File: src/rtl/icdf_lane_arbiter_if.sv
// rtl/icdf_lane_arbiter_if.sv - lane-side and shared-unit-side handshake bundle for icdf_lane_arbiter
interface icdf_lane_arbiter_if #(
    parameter int N     = 4,
    parameter int WIDTH = 32,
    parameter int DEPTH = 8
);
    logic [N-1:0]             req_valid;
    logic [N-1:0]             req_ready;
    logic [N*WIDTH-1:0]       req_u;
    logic [N-1:0]             rsp_valid;
    logic [N-1:0]             rsp_ready;
    logic [N*WIDTH-1:0]       rsp_z;
    logic                     icdf_valid_in;
    logic                     icdf_ready_out;
    logic [WIDTH-1:0]         icdf_u_in;
    logic                     icdf_valid_out;
    logic                     icdf_ready_in;
    logic [WIDTH-1:0]         icdf_z_out;
    logic [$clog2(DEPTH):0]   inflight;

    // The arbiter itself.
    modport slave (
        input  req_valid, req_u, rsp_ready, icdf_ready_out, icdf_valid_out, icdf_z_out,
        output req_ready, rsp_valid, rsp_z, icdf_valid_in, icdf_u_in, icdf_ready_in, inflight
    );

    // Lanes plus shared inverse-CDF unit, seen from outside the arbiter.
    modport master (
        output req_valid, req_u, rsp_ready, icdf_ready_out, icdf_valid_out, icdf_z_out,
        input  req_ready, rsp_valid, rsp_z, icdf_valid_in, icdf_u_in, icdf_ready_in, inflight
    );
endinterface

File: src/rtl/icdf_lane_arbiter.sv
// rtl/icdf_lane_arbiter.sv - round-robin sharing of one inverse-CDF pipeline among N lanes
module icdf_lane_arbiter #(
    parameter int N     = 4,
    parameter int WIDTH = 32,
    parameter int QFRAC = 16,
    parameter int DEPTH = 8
) (
    input  logic               clk,
    input  logic               rst_n,
    icdf_lane_arbiter_if.slave bus
);
    localparam int PW = (N > 1) ? $clog2(N) : 1;
    localparam int AW = $clog2(DEPTH);
    localparam int CW = AW + 1;

    localparam logic [WIDTH-1:0] U_ONE = {{(WIDTH-1){1'b0}}, 1'b1} << QFRAC;
    localparam logic [WIDTH-1:0] U_MAX = U_ONE - {{(WIDTH-1){1'b0}}, 1'b1};
    localparam logic [WIDTH-1:0] U_MIN = {{(WIDTH-1){1'b0}}, 1'b1};
    localparam logic [PW:0]      N_W   = (PW+1)'(N);
    localparam logic [CW-1:0]    FULL_CNT = CW'(DEPTH);

    logic [PW-1:0]    rr_ptr_q, rr_ptr_d;
    logic [AW-1:0]    wr_ptr_q, wr_ptr_d;
    logic [AW-1:0]    rd_ptr_q, rd_ptr_d;
    logic [CW-1:0]    count_q, count_d;
    logic [PW-1:0]    tag_mem_q [DEPTH];

    logic [2*N-1:0]   req_dbl;
    logic [N-1:0]     req_rot;
    logic [PW:0]      grant_sum;
    logic [PW-1:0]    grant;
    logic             found;
    logic [WIDTH-1:0] granted_u;
    logic [WIDTH-1:0] clamped_u;
    logic [PW-1:0]    head;
    logic             empty;
    logic             full;
    logic             issue;
    logic             pop;

    // Rotate requests so bit 0 is the lane at rr_ptr; the first set bit is the winner.
    always_comb begin
        req_dbl   = {bus.req_valid, bus.req_valid} >> rr_ptr_q;
        req_rot   = req_dbl[N-1:0];
        grant     = '0;
        grant_sum = '0;
        found     = 1'b0;
        for (int k = 0; k < N; k++) begin
            if (!found && req_rot[k]) begin
                found     = 1'b1;
                grant_sum = {1'b0, rr_ptr_q} + (PW+1)'(k);
                if (grant_sum >= N_W) begin
                    grant_sum = grant_sum - N_W;
                end
                grant = grant_sum[PW-1:0];
            end
        end
    end

    always_comb begin
        granted_u = '0;
        for (int k = 0; k < N; k++) begin
            if (grant == PW'(k)) begin
                granted_u = bus.req_u[k*WIDTH +: WIDTH];
            end
        end
    end

    // Keep the uniform strictly inside (0,1) so the inverse CDF never sees +/- infinity.
    always_comb begin
        if (granted_u[WIDTH-1] || (granted_u == '0)) begin
            clamped_u = U_MIN;
        end else if (granted_u >= U_ONE) begin
            clamped_u = U_MAX;
        end else begin
            clamped_u = granted_u;
        end
    end

    assign empty = (count_q == '0);
    assign full  = (count_q == FULL_CNT);
    assign head  = tag_mem_q[rd_ptr_q];

    // Full blocks issue even when a pop is under way, so no rsp_ready -> req_ready path exists.
    assign bus.icdf_valid_in = rst_n && (|bus.req_valid) && !full;
    assign bus.icdf_u_in     = clamped_u;
    assign issue             = bus.icdf_valid_in && bus.icdf_ready_out;
    assign bus.req_ready     = issue ? (N'(1) << grant) : '0;

    assign bus.icdf_ready_in = !empty && bus.rsp_ready[head];
    assign bus.rsp_valid     = (bus.icdf_valid_out && !empty) ? (N'(1) << head) : '0;
    assign bus.rsp_z         = {N{bus.icdf_z_out}};
    assign pop               = bus.icdf_valid_out && bus.icdf_ready_in;
    assign bus.inflight      = count_q;

    always_comb begin
        rr_ptr_d = rr_ptr_q;
        wr_ptr_d = wr_ptr_q;
        rd_ptr_d = rd_ptr_q;
        count_d  = count_q;
        if (issue) begin
            rr_ptr_d = (grant == PW'(N-1)) ? '0 : grant + PW'(1);
            wr_ptr_d = wr_ptr_q + AW'(1);
        end
        if (pop) begin
            rd_ptr_d = rd_ptr_q + AW'(1);
        end
        case ({issue, pop})
            2'b10:   count_d = count_q + CW'(1);
            2'b01:   count_d = count_q - CW'(1);
            default: count_d = count_q;
        endcase
    end

    always_ff @(posedge clk or negedge rst_n) begin
        if (!rst_n) begin
            rr_ptr_q <= '0;
            wr_ptr_q <= '0;
            rd_ptr_q <= '0;
            count_q  <= '0;
            for (int i = 0; i < DEPTH; i++) begin
                tag_mem_q[i] <= '0;
            end
        end else begin
            rr_ptr_q <= rr_ptr_d;
            wr_ptr_q <= wr_ptr_d;
            rd_ptr_q <= rd_ptr_d;
            count_q  <= count_d;
            if (issue) begin
                tag_mem_q[wr_ptr_q] <= grant;
            end
        end
    end

    // A result with no outstanding tag has no owner; the shared unit broke protocol.
    a_no_orphan_result: assert property (@(posedge clk) disable iff (!rst_n)
        !(bus.icdf_valid_out && empty));

    a_count_bound: assert property (@(posedge clk) disable iff (!rst_n)
        count_q <= FULL_CNT);
endmodule

File: src/flat_wrapper.sv
// flat-port wrapper written by rule: the top's interface ports become plain ports
module icdf_lane_arbiter_flat 
#(
    parameter int N     = 4,
    parameter int WIDTH = 32,
    parameter int QFRAC = 16,
    parameter int DEPTH = 8
)
  (clk, rst_n, bus_req_valid, bus_req_u, bus_rsp_ready, bus_icdf_ready_out, bus_icdf_valid_out, bus_icdf_z_out, bus_req_ready, bus_rsp_valid, bus_rsp_z, bus_icdf_valid_in, bus_icdf_u_in, bus_icdf_ready_in, bus_inflight);
  icdf_lane_arbiter_if #(.N(N), .WIDTH(WIDTH), .DEPTH(DEPTH)) bus_i ();
  input  logic clk;
  input  logic rst_n;
  input wire logic [$bits(bus_i.req_valid)-1:0] bus_req_valid;
  input wire logic [$bits(bus_i.req_u)-1:0] bus_req_u;
  input wire logic [$bits(bus_i.rsp_ready)-1:0] bus_rsp_ready;
  input wire logic [$bits(bus_i.icdf_ready_out)-1:0] bus_icdf_ready_out;
  input wire logic [$bits(bus_i.icdf_valid_out)-1:0] bus_icdf_valid_out;
  input wire logic [$bits(bus_i.icdf_z_out)-1:0] bus_icdf_z_out;
  output wire logic [$bits(bus_i.req_ready)-1:0] bus_req_ready;
  output wire logic [$bits(bus_i.rsp_valid)-1:0] bus_rsp_valid;
  output wire logic [$bits(bus_i.rsp_z)-1:0] bus_rsp_z;
  output wire logic [$bits(bus_i.icdf_valid_in)-1:0] bus_icdf_valid_in;
  output wire logic [$bits(bus_i.icdf_u_in)-1:0] bus_icdf_u_in;
  output wire logic [$bits(bus_i.icdf_ready_in)-1:0] bus_icdf_ready_in;
  output wire logic [$bits(bus_i.inflight)-1:0] bus_inflight;
  assign bus_i.req_valid = bus_req_valid;
  assign bus_i.req_u = bus_req_u;
  assign bus_i.rsp_ready = bus_rsp_ready;
  assign bus_i.icdf_ready_out = bus_icdf_ready_out;
  assign bus_i.icdf_valid_out = bus_icdf_valid_out;
  assign bus_i.icdf_z_out = bus_icdf_z_out;
  assign bus_req_ready = bus_i.req_ready;
  assign bus_rsp_valid = bus_i.rsp_valid;
  assign bus_rsp_z = bus_i.rsp_z;
  assign bus_icdf_valid_in = bus_i.icdf_valid_in;
  assign bus_icdf_u_in = bus_i.icdf_u_in;
  assign bus_icdf_ready_in = bus_i.icdf_ready_in;
  assign bus_inflight = bus_i.inflight;
  icdf_lane_arbiter #(.N(N), .WIDTH(WIDTH), .QFRAC(QFRAC), .DEPTH(DEPTH)) u_core (.clk(clk), .rst_n(rst_n), .bus(bus_i));
endmodule
File: config.mk
export PLATFORM = asap7
export DESIGN_NAME = icdf_lane_arbiter_flat
export DESIGN_NICKNAME = d
export VERILOG_FILES = /design/src/rtl/icdf_lane_arbiter_if.sv /design/src/rtl/icdf_lane_arbiter.sv /design/src/flat_wrapper.sv
export SDC_FILE = /design/constraint.sdc
export NUM_CORES = 1
export LEC_CHECK = 0
export BUFFER_PORTS_ARGS = -buffer_cell BUFx2_ASAP7_75t_R
export CORE_ASPECT_RATIO = 2
export CORE_MARGIN = 2.5
export CORE_UTILIZATION = 38
export CORNER = BC
export CTS_BUF_LIST = BUFx4_ASAP7_75t_R BUFx8_ASAP7_75t_R
export DETAILED_ROUTE_END_ITERATION = 6
export GPL_ROUTABILITY_DRIVEN = 0
export PLACE_DENSITY = 0.8
export SYNTH_ARGS = -nofsm -noshare
export SYNTH_HDL_FRONTEND = slang
export SYNTH_SLANG_ARGS = --single-unit
File: constraint.sdc
# times in ps, capacitances in fF
create_clock -name clk -period 230 [get_ports clk]
set_input_delay 23 -clock clk [delete_from_list [all_inputs] [get_ports clk]]
set_output_delay 23 -clock clk [all_outputs]
set_load 1 [all_outputs]
## After elaboration in Yosys (flattened, before gate mapping)

Index checks and enable logic that the tools add are counted.

- Memories kept: 0
- Bits in writable memories: 0
- Bits in registers: 28
- Input port bits: 172
- Bits in latches: 0
- Logic and storage cells: 94
- Bits in read-only memories: 0
- Output and inout port bits: 174

- Div/mod/pow operators: 0
- $add $sub $neg: 12
- $mul: 0
- Magnitude comparators: 9
- Muxes and demuxes: 29
- Bitwise logic cells: 2
- Shift-type cells: 3
- Equality and inequality tests: 6
- Reduce and logical (&&, ||, !) cells: 21

Operator list:

| cell | number |
|---|---|
| 32-bit two-way mux | 6 |
| 32-bit by 17-bit >= comparator with 1-bit output (second input constant) | 1 |
| 32-bit logical NOT | 1 |
| 2-bit two-way mux | 12 |
| 16-bit bitwise mux | 1 |
| 1-bit logical AND | 10 |
| 3-bit >= comparator (second input constant) | 3 |
| 4-bit >= comparator (second input constant) | 2 |
| 4-bit two-way mux | 2 |
| 3-bit NOT with 4-bit output | 2 |
| 4-bit one-hot mux with 2 select lines | 1 |
| 1-bit by 2-bit left shift with 4-bit output (first input constant) | 2 |
| 8-bit by 2-bit right shift with 4-bit output | 1 |
| 2-bit by 1-bit subtractor with 2-bit output (second input constant) | 4 |
| 2-bit by 2-bit adder with 3-bit output (second input constant) | 2 |
| 3-bit by 1-bit adder with 3-bit output (second input constant) | 2 |
| 2-bit binary-select mux with 3-bit select | 1 |
| 2-bit demux with 3-bit select | 1 |
| 2-bit == test (second input constant) | 3 |
| 1-bit logical NOT | 5 |
| 4-bit by 1-bit adder with 4-bit output (second input constant) | 1 |
| 2-bit by 1-bit == test with 1-bit output (second input constant) | 2 |
| 4-bit == test (second input constant) | 1 |
| 4-bit logical NOT | 1 |
| 12 further kinds | 15 |

## Depth between registers and ports, before layout

Gate-level depths: netlist (run 1).

- Depth in word-level cells: 19
- Depth in mapped cells: 10
- Depth with buffers taken out: 8

## Worst setup path after synthesis (run 1)

Ideal clock, no wire load.

- Path type: register to output
- From: register u_core.rr_ptr_q[1]
- To: output port bus_icdf_u_in[11]
- Arrival: 240.2 ps
- Slack: -33.2 ps
- Data required time: 207.0 ps
- Buffers on the path: 2
- Stages on the path, launching flop included: 11
- Path through: DFFASRHQNx1 > OAI21x1 > AO221x2 > OA21x2 > BUFx4f > AND2x2 > OR3x1 > BUFx3 > NAND2x2 > NAND2x1 > OA21x2

- Longest elaborated chain between the ends: 19
- Elaborated cells between the ends (all ways): 42
- Classes of those cells: add/sub (7); order compare (5); eq/ne (3); shift (1); mux (17); reduce/logical (9)

RTL lines:

| what | RTL line | RTL |
|---|---|---|
| from (decl) | icdf_lane_arbiter.sv:22 | `logic [PW-1:0] rr_ptr_q, rr_ptr_d;` |
| from (signal assigned) | icdf_lane_arbiter.sv:125 | `rr_ptr_q <= rr_ptr_d;` |
| parallel branches: the longest is 10 deep, another holds 2-bit by 1-bit adder with 3-bit output | - |  |
| 2-bit two-way mux (*) | icdf_lane_arbiter.sv:49 | `if (!found && req_rot[k]) begin` |
| 2-bit logical NOT | icdf_lane_arbiter.sv:63 | `if (grant == PW'(k)) begin` |
| 32-bit two-way mux (3 in series) | icdf_lane_arbiter.sv:63 |  |
| 32-bit two-way mux (*) | icdf_lane_arbiter.sv:63 |  |
| 32-bit by 17-bit >= comparator with 1-bit output / 32-bit logical NOT (equally long branches) | icdf_lane_arbiter.sv:73, icdf_lane_arbiter.sv:71 |  |
| 32-bit two-way mux / 1-bit logical OR (equally long branches) | icdf_lane_arbiter.sv:73, icdf_lane_arbiter.sv:71 |  |
| 32-bit two-way mux (*) | icdf_lane_arbiter.sv:71 | `if (granted_u[WIDTH-1] \|\| (granted_u == '0)) begin` |
| to (decl) | flat_wrapper.sv:23 | `output wire logic [$bits(bus_i.icdf_u_in)-1:0] bus_icdf_u_in;` |

Every way passes the cells marked *.

## Worst setup path after layout (run 1)

- From: register u_core.rr_ptr_q[1]
- To: output port bus_icdf_u_in[0]

The elaborated chain is that of the path after synthesis.

==> results.sh, run 1 <==
export IMPL_status="complete, but fails checks"
export IMPL_violations="setup timing"
export IMPL_fin_setup_tns_ps=-1600
export IMPL_grt_pass1_vias=4611
export IMPL_core_sq_um=137
export IMPL_crit_type="flip-flop to output pin"
export IMPL_pwr_density_cell_nw_per_um2=35300
export IMPL_crit_top_cell="BUFx3"
export IMPL_path_cells="OAI21x1 > AO221x2 > OA21x2 > OR4x1 > OA211x2 > AOI21x1 > BUFx3 > NAND3x1 > AO21x1 > BUFx3"
export IMPL_ff2ff_path_depth=10
export IMPL_leakagePower_nw=36.9
export IMPL_finalCritPeriodShare_pct=136
export IMPL_grt_max_degree=29
export IMPL_crit_path_max_incr_delay_ps=54
export IMPL_insertion_delay_ps=42
export IMPL_cp_endpoint="bus_icdf_u_in[0]"
export IMPL_crit_buf_inv=2
export IMPL_cts_tree="built"
export IMPL_drt_iter0_markers=82
export IMPL_ant_nets=0
export IMPL_die_area_sq_um=290
export IMPL_peakVddDrop_uv=7400
export IMPL_setup_violations=32
export IMPL_grt_use_total_pct=7.04
export IMPL_maxCapViolations=0
export IMPL_via_per_inst=6.37
export IMPL_synth_area_top_cells="BUFx2 (21%), DFFASRHQNx1 (20%), AO21x1 (6.4%), OA211x2 (6.2%), OA21x2 (5.4%)"
export IMPL_seq_area_frac_synth_pct=20.0
export IMPL_layout_commonest_cell="BUFx2"
export IMPL_critPathTopFamily="compound AO/OA/AOI/OAI gates"
export IMPL_crit_required_ps=207
export IMPL_hp_class="input port to asynchronous set/reset pin"
export IMPL_hold_viol_final=0
export IMPL_dieHeight_um=21.7
export IMPL_startpoint="u_core.rr_ptr_q[1]"
export IMPL_r2r_end="u_core.rd_ptr_q[2]"
export IMPL_avgSynthCellArea_sq_um=0.108
export IMPL_drive_gt1_share_pct=56.4
export IMPL_insertedDiodeCount=0
export IMPL_rsz0062_at_grt="yes"
export IMPL_ys_warn_count=1
export IMPL_routedWlPerCell_um=2.48
export IMPL_numCtsBuffers=3
export IMPL_finalWirelength_um=1810
export IMPL_max_freq_mhz=3190
export IMPL_die_w_um=13.4
export IMPL_final_cell_mix="BUFx2 (153), BUFx3 (65), AO21x1 (39), NAND2x1 (30), INVx1 (29)"
export IMPL_relSlewSlack_pct=79.6
export IMPL_layout_nets=781
export IMPL_syn_area_sq_um=53.1
export IMPL_cts_clk_slew_worst_paths_ps=23
export IMPL_pin_count=346
export IMPL_cts_root_buf="BUFx4"
export IMPL_cpMaxStageDelayCell="DFFASRHQNx1"
export IMPL_syn_inst=493
export IMPL_critical_path_arrival_ps=291
export IMPL_drv_slew=0
export IMPL_reg2reg_slack_ps=-25
export IMPL_hold_ws_ps=6.02
export IMPL_syn2layout_area_growth_pct=24.6
export IMPL_drt_pass1_iter_count=4
export IMPL_remaining_drc_errors=0
export IMPL_place_ws_ps=-36.6
export IMPL_place_port_buffers=169
export IMPL_overflow=0
export IMPL_clock_sinks=28
export IMPL_cts_buffer_depth=2
export IMPL_yosysTopAreaCell="BUFx2"
export IMPL_totalPowerFinal_mw=2.34
export IMPL_worst_pin_slew_ps=65.4
export IMPL_detailed_place_hpwl_um=1610
export IMPL_finalNonFillerCells=730
export IMPL_worst_path_max_fanout=4
export IMPL_place_inst=717
export IMPL_cts_htree_levels=1
export IMPL_period_minus_slack_ps=314
export IMPL_yosysTopAreaCellShare_pct=21.3
export IMPL_start_kind="flip-flop"
export IMPL_start_util_pct=38.8
export IMPL_grt_pass1_wl_um=2560
export IMPL_synth_seq_cells=28
export IMPL_r2r_start="u_core.rd_ptr_q[1]"
export IMPL_vias=4647
export IMPL_fin_ws_ps=-83.7
export IMPL_yosysUniqueCellTypes=36
export IMPL_row_count=61
export IMPL_cp_num_cells=10
export IMPL_end_kind="output pin"
export IMPL_finalClockSkew_ps=3.47
routing by layer:
| layer | part of all wire (%) | up-vias | global-route usage, % | wire length, um |
|---|---|---|---|---|
| M7 | 0 | - | 0 | 0 |
| M5 | 9.0 | 10 | 4.06 | 163 |
| M3 | 48 | 351 | 14.8 | 864 |
| M6 | 0.055 | 0 | 0.0843 | 1 |
| M1 | - | 1734 | - | - |
| M2 | 24 | 2300 | 9.09 | 433 |
| M4 | 19 | 252 | 6.63 | 347 |
timing repair:
| action | CTS | global route |
|---|---|---|
| setup endpoints to repair | 32 | 32 |
| hold buffers | 1 | 0 |
| gates resized for setup | 24 | 13 |
| setup buffers | 2 | 4 |
| gates cloned | 1 | 1 |
| endpoints found under the hold margin | 8 | 0 |
| pin swaps | 14 | 5 |
cells by family (layout without fill, tap and decap cells):
logic type | Yosys count | after routing | synth area share, %
simple gates | 120 | 120 | 21.5
other cells | 2 | 44 | 0.165
flops | 28 | 28 | 20.0
buf+inv | 199 | 272 | 26.3
xor+xnor | 11 | 11 | 3.38
compound gates | 133 | 133 | 28.7
flip-flops by register name (all words and copies together), names as in the netlist:
register / flops
u_core.tag_mem_q: 16
u_core.rd_ptr_q: 3
u_core.rr_ptr_q: 2
u_core.wr_ptr_q: 3
u_core.bus.inflight: 4
final cells by class:
class	instances	area, sq um
Timing Repair Buffer	236	19.5
Multi-Input combinational cell	264	28.7
Tap cell	122	3.56
Sequential cell	28	10.6
Clock buffer	3	0.306
Clock inverter	1	0.0729
Fill cell	648	70.8
Inverter	32	1.44
Tie cell	44	1.92
Yosys cell counts:
cell type,number
TIEHIx1,1
OA21x2,28
AO211x2,5
OR3x1,6
AO21x1,39
AOI21x1,5
NAND2x1,30
NOR3x1,4
INVx2,1
AO32x1,2
NOR2x1,13
AND3x1,9
BUFx4f,2
OR5x1,5
TIELOx1,1
INVx1,31
NAND3x1,1
AO221x2,1
NAND2x2,1
XNOR2x2,9
BUFx2,155
OR2x2,4
OR4x1,18
AO22x1,1
AOI211x1,4
OAI21x1,7
XNOR2x1,2
AOI22x1,9
OA211x2,28
OAI22x1,3
OA22x2,1
BUFx3,8
BUFx6f,2
AND4x1,7
DFFASRHQNx1,28
AND2x2,22
how the worst min path moves through the flow:
stage | start | endpoint | slack [ps] | cells past startpoint
3_5_place_dp | rst_n | u_core.bus.inflight[2] | 44 | 2
6_report | rst_n | u_core.bus.inflight[2] | 6 | 3
4_1_cts | rst_n | u_core.wr_ptr_q[1] | 10 | 3
5_1_grt | rst_n | u_core.bus.inflight[3] | 7 | 3
2_1_floorplan | rst_n | u_core.bus.inflight[0] | 6 | 0
3_3_place_gp | rst_n | u_core.bus.inflight[3] | 43 | 2
report_power, final:
part / leakage [nW] / switching (mW) / internal, mW
sequential: 3.32 / 0.0857 / 0.327
combinational: 33.3 / 0.806 / 1.02
clock: 0.277 / 0.0583 / 0.0341
worst reg2reg max path: cells and delay by family (launching register included):
family	cells	stage delay, ps
AOI/OAI and AO/OA	3	70
and+or+nand+nor	4	68
DFF	1	49
buffers and inverters	2	37
xor gates and xnor gates	1	22
stage by stage:
step	utilization, %	area (sq um)
final	48.3	66.1
after global routing	48.3	66.1
after CTS	47.7	65.3
after detailed placement	46.8	64.0
after global placement	46.8	64.0
after floorplan	-	55.2
(Power assumes the default switching activity.)
==> inputs of run 2 (changes only) <==
--- a/config.mk
+++ b/config.mk
@@ -10,3 +10,3 @@
 export CORE_MARGIN = 2.5
-export CORE_UTILIZATION = 38
+export CORE_UTILIZATION = 42
 export CORNER = BC
@@ -15,3 +15,3 @@
 export GPL_ROUTABILITY_DRIVEN = 0
-export PLACE_DENSITY = 0.8
+export PLACE_DENSITY = 0.84
 export SYNTH_ARGS = -nofsm -noshare
==> constraint.sdc (replaced) <==
# times in ps, capacitances in fF
create_clock -name clk -period 327 [get_ports clk]
set_input_delay 32.7 -clock clk [delete_from_list [all_inputs] [get_ports clk]]
set_output_delay 32.7 -clock clk [all_outputs]
set_load 5 [all_outputs]
==> results.sh, run 2 (synthesis results as in run 1) <==
export IMPL_row_count=58
export IMPL_syn2layout_area_growth_pct=16.3
export IMPL_grtUsagem2_pct=8.22
export IMPL_peakVddDrop_uv=4490
export IMPL_gr_usage_m3_pct=14.8
export IMPL_relSlewSlack_pct=77.6
export IMPL_hold_ws_ps=5.94
export IMPL_m4_usage_pct=8.49
export IMPL_pwr_density_cell_nw_per_um2=25900
export IMPL_grt_pass1_wl_um=2470
export IMPL_hold_viol_final=0
export IMPL_worst_path_max_fanout=8
export IMPL_clock_sinks=28
export IMPL_drt_iter0_markers=97
export IMPL_totalPowerFinal_mw=1.60
export IMPL_layout_nets=743
export IMPL_hold_buffers=0
export IMPL_routedWlPerCell_um=2.54
export IMPL_grt_max_degree=29
export IMPL_fin_ws_ps=-7.01
export IMPL_start_util_pct=43.0
export IMPL_fin_util_pct=50.0
export IMPL_period_minus_slack_ps=334
export IMPL_final_cell_mix="BUFx2 (160), AO21x1 (38), INVx1 (31), NAND2x1 (30), BUFx3 (30)"
export IMPL_core_sq_um=123
export IMPL_critical_path_arrival_ps=301
export IMPL_numCtsBuffers=3
export IMPL_grt_use_total_pct=7.34
export IMPL_start_kind="flip-flop"
export IMPL_finalCritPeriodShare_pct=102
export IMPL_via_per_inst=6.63
export IMPL_crit_path_max_incr_delay_ps=51
export IMPL_grt_pass1_vias=4596
export IMPL_drt_pass1_iter_count=4
export IMPL_maxCapViolations=0
export IMPL_die_area_sq_um=271
export IMPL_stdcell_area_sq_um=61.7
export IMPL_end_kind="output pin"
export IMPL_drv_slew=0
export IMPL_die_w_um=12.9
export IMPL_leakagePower_nw=32.9
export IMPL_finalWirelength_um=1740
export IMPL_detailed_place_hpwl_um=1510
export IMPL_insertedDiodeCount=0
export IMPL_crit_required_ps=294
export IMPL_hp_class="input port to asynchronous set/reset pin"
export IMPL_vias=4551
export IMPL_ant_nets=0
export IMPL_cts_tree="built"
export IMPL_top_register="u_core.tag_mem_q"
export IMPL_cts_root_buf="BUFx4"
export IMPL_cts_htree_levels=1
export IMPL_max_freq_mhz=2990
export IMPL_path_cells="OAI21x1 > AO221x2 > OAI21x1 > BUFx10 > OR4x1 > OA21x2 > AOI21x1 > NAND2x1 > OA21x2 > BUFx2"
export IMPL_overflow=0
export IMPL_place_area_sq_um=59.4
export IMPL_grt_busiest_layer="M3"
export IMPL_insertion_delay_ps=42
export IMPL_cts_clk_slew_worst_paths_ps=22
export IMPL_setup_violations=9
export IMPL_violations="setup timing"
export IMPL_fillers=629
export IMPL_finalClockSkew_ps=3.36
export IMPL_drive_gt1_share_pct=53.3
export IMPL_place_port_buffers=169
export IMPL_cts_buffer_depth=2
export IMPL_dieHeight_um=20.9
export IMPL_remaining_drc_errors=0
export IMPL_fin_setup_tns_ps=-46.8
export IMPL_pin_count=346
export IMPL_cpMaxStageDelayCell="DFFASRHQNx1"
export IMPL_crit_type="flip-flop to output pin"
export IMPL_rsz0062_at_grt="yes"
export IMPL_status="complete, but fails checks"
export IMPL_layout_commonest_cell="BUFx2"
export IMPL_largest_reg_flops=16
export IMPL_worst_pin_slew_ps=71.7
run 2: layout make-up:
| cell class | count | area [sq um] | share of cell area [%] |
|---|---|---|---|
| Multi-Input combinational cell | 264 | 28.5 | 46.1 |
| Timing Repair Buffer | 198 | 15.5 | 25.0 |
| Sequential cell | 28 | 10.6 | 17.2 |
| Tap cell | 116 | 3.38 | 5.48 |
| Tie cell | 44 | 1.92 | 3.12 |
| Inverter | 32 | 1.41 | 2.29 |
| Clock buffer | 4 | 0.481 | 0.779 |
run 2: path summary, 6_finish.rpt:
check	cells past startpoint	start	endpoint	slack (ps)
worst max-delay path	10	u_core.rr_ptr_q[1]	bus_icdf_u_in[2]	-7
worst min-delay path	2	rst_n	u_core.bus.inflight[2]	6
worst max register to register	8	u_core.rd_ptr_q[1]	u_core.rd_ptr_q[2]	53
worst min register to register	2	u_core.tag_mem_q[4]	u_core.tag_mem_q[4]	48
max in group asynchronous	2	rst_n	u_core.rd_ptr_q[2]	302
min in group clk	3	bus_icdf_ready_out	u_core.wr_ptr_q[1]	26
run 2: routing by layer:
metal	share of wire [%]	vias up	routed length [um]
M7	0	-	0
M6	0.11	0	2
M5	12	22	209
M4	23	257	392
M3	44	406	769
M2	21	2207	367
M1	-	1659	-
run 2: critical path, delay by kind of cell (launching register included):
| family | cells | cell delay (ps) |
|---|---|---|
| flip-flops | 1 | 51 |
| buffers and inverters | 2 | 44 |
| AO/OA/AOI/OAI | 6 | 119 |
| AND/OR/NAND/NOR | 2 | 40 |
run 2: power by group:
part | total, mW | switching [mW] | internal (mW)
Clock | 0.0749 | 0.0389 | 0.0360
Sequential | 0.302 | 0.0716 | 0.230
Combinational | 1.22 | 0.635 | 0.585
run 2: timing repair:
| action | CTS | global route |
|---|---|---|
| setup buffers | 11 | 2 |
| resized for setup | 22 | 0 |
| endpoints found under the setup margin | 16 | 16 |
| pin swaps | 4 | 1 |
| gates cloned | 3 | 0 |
run 2: per-stage QoR:
step / setup WS, ps / instances
4_1_cts: -7.30 / 684
2_1_floorplan: 46.4 / 535
3_3_place_gp: 19.6 / 666
3_5_place_dp: 16.1 / 666
6_report: -7.01 / 686
5_1_grt: -15.2 / 686
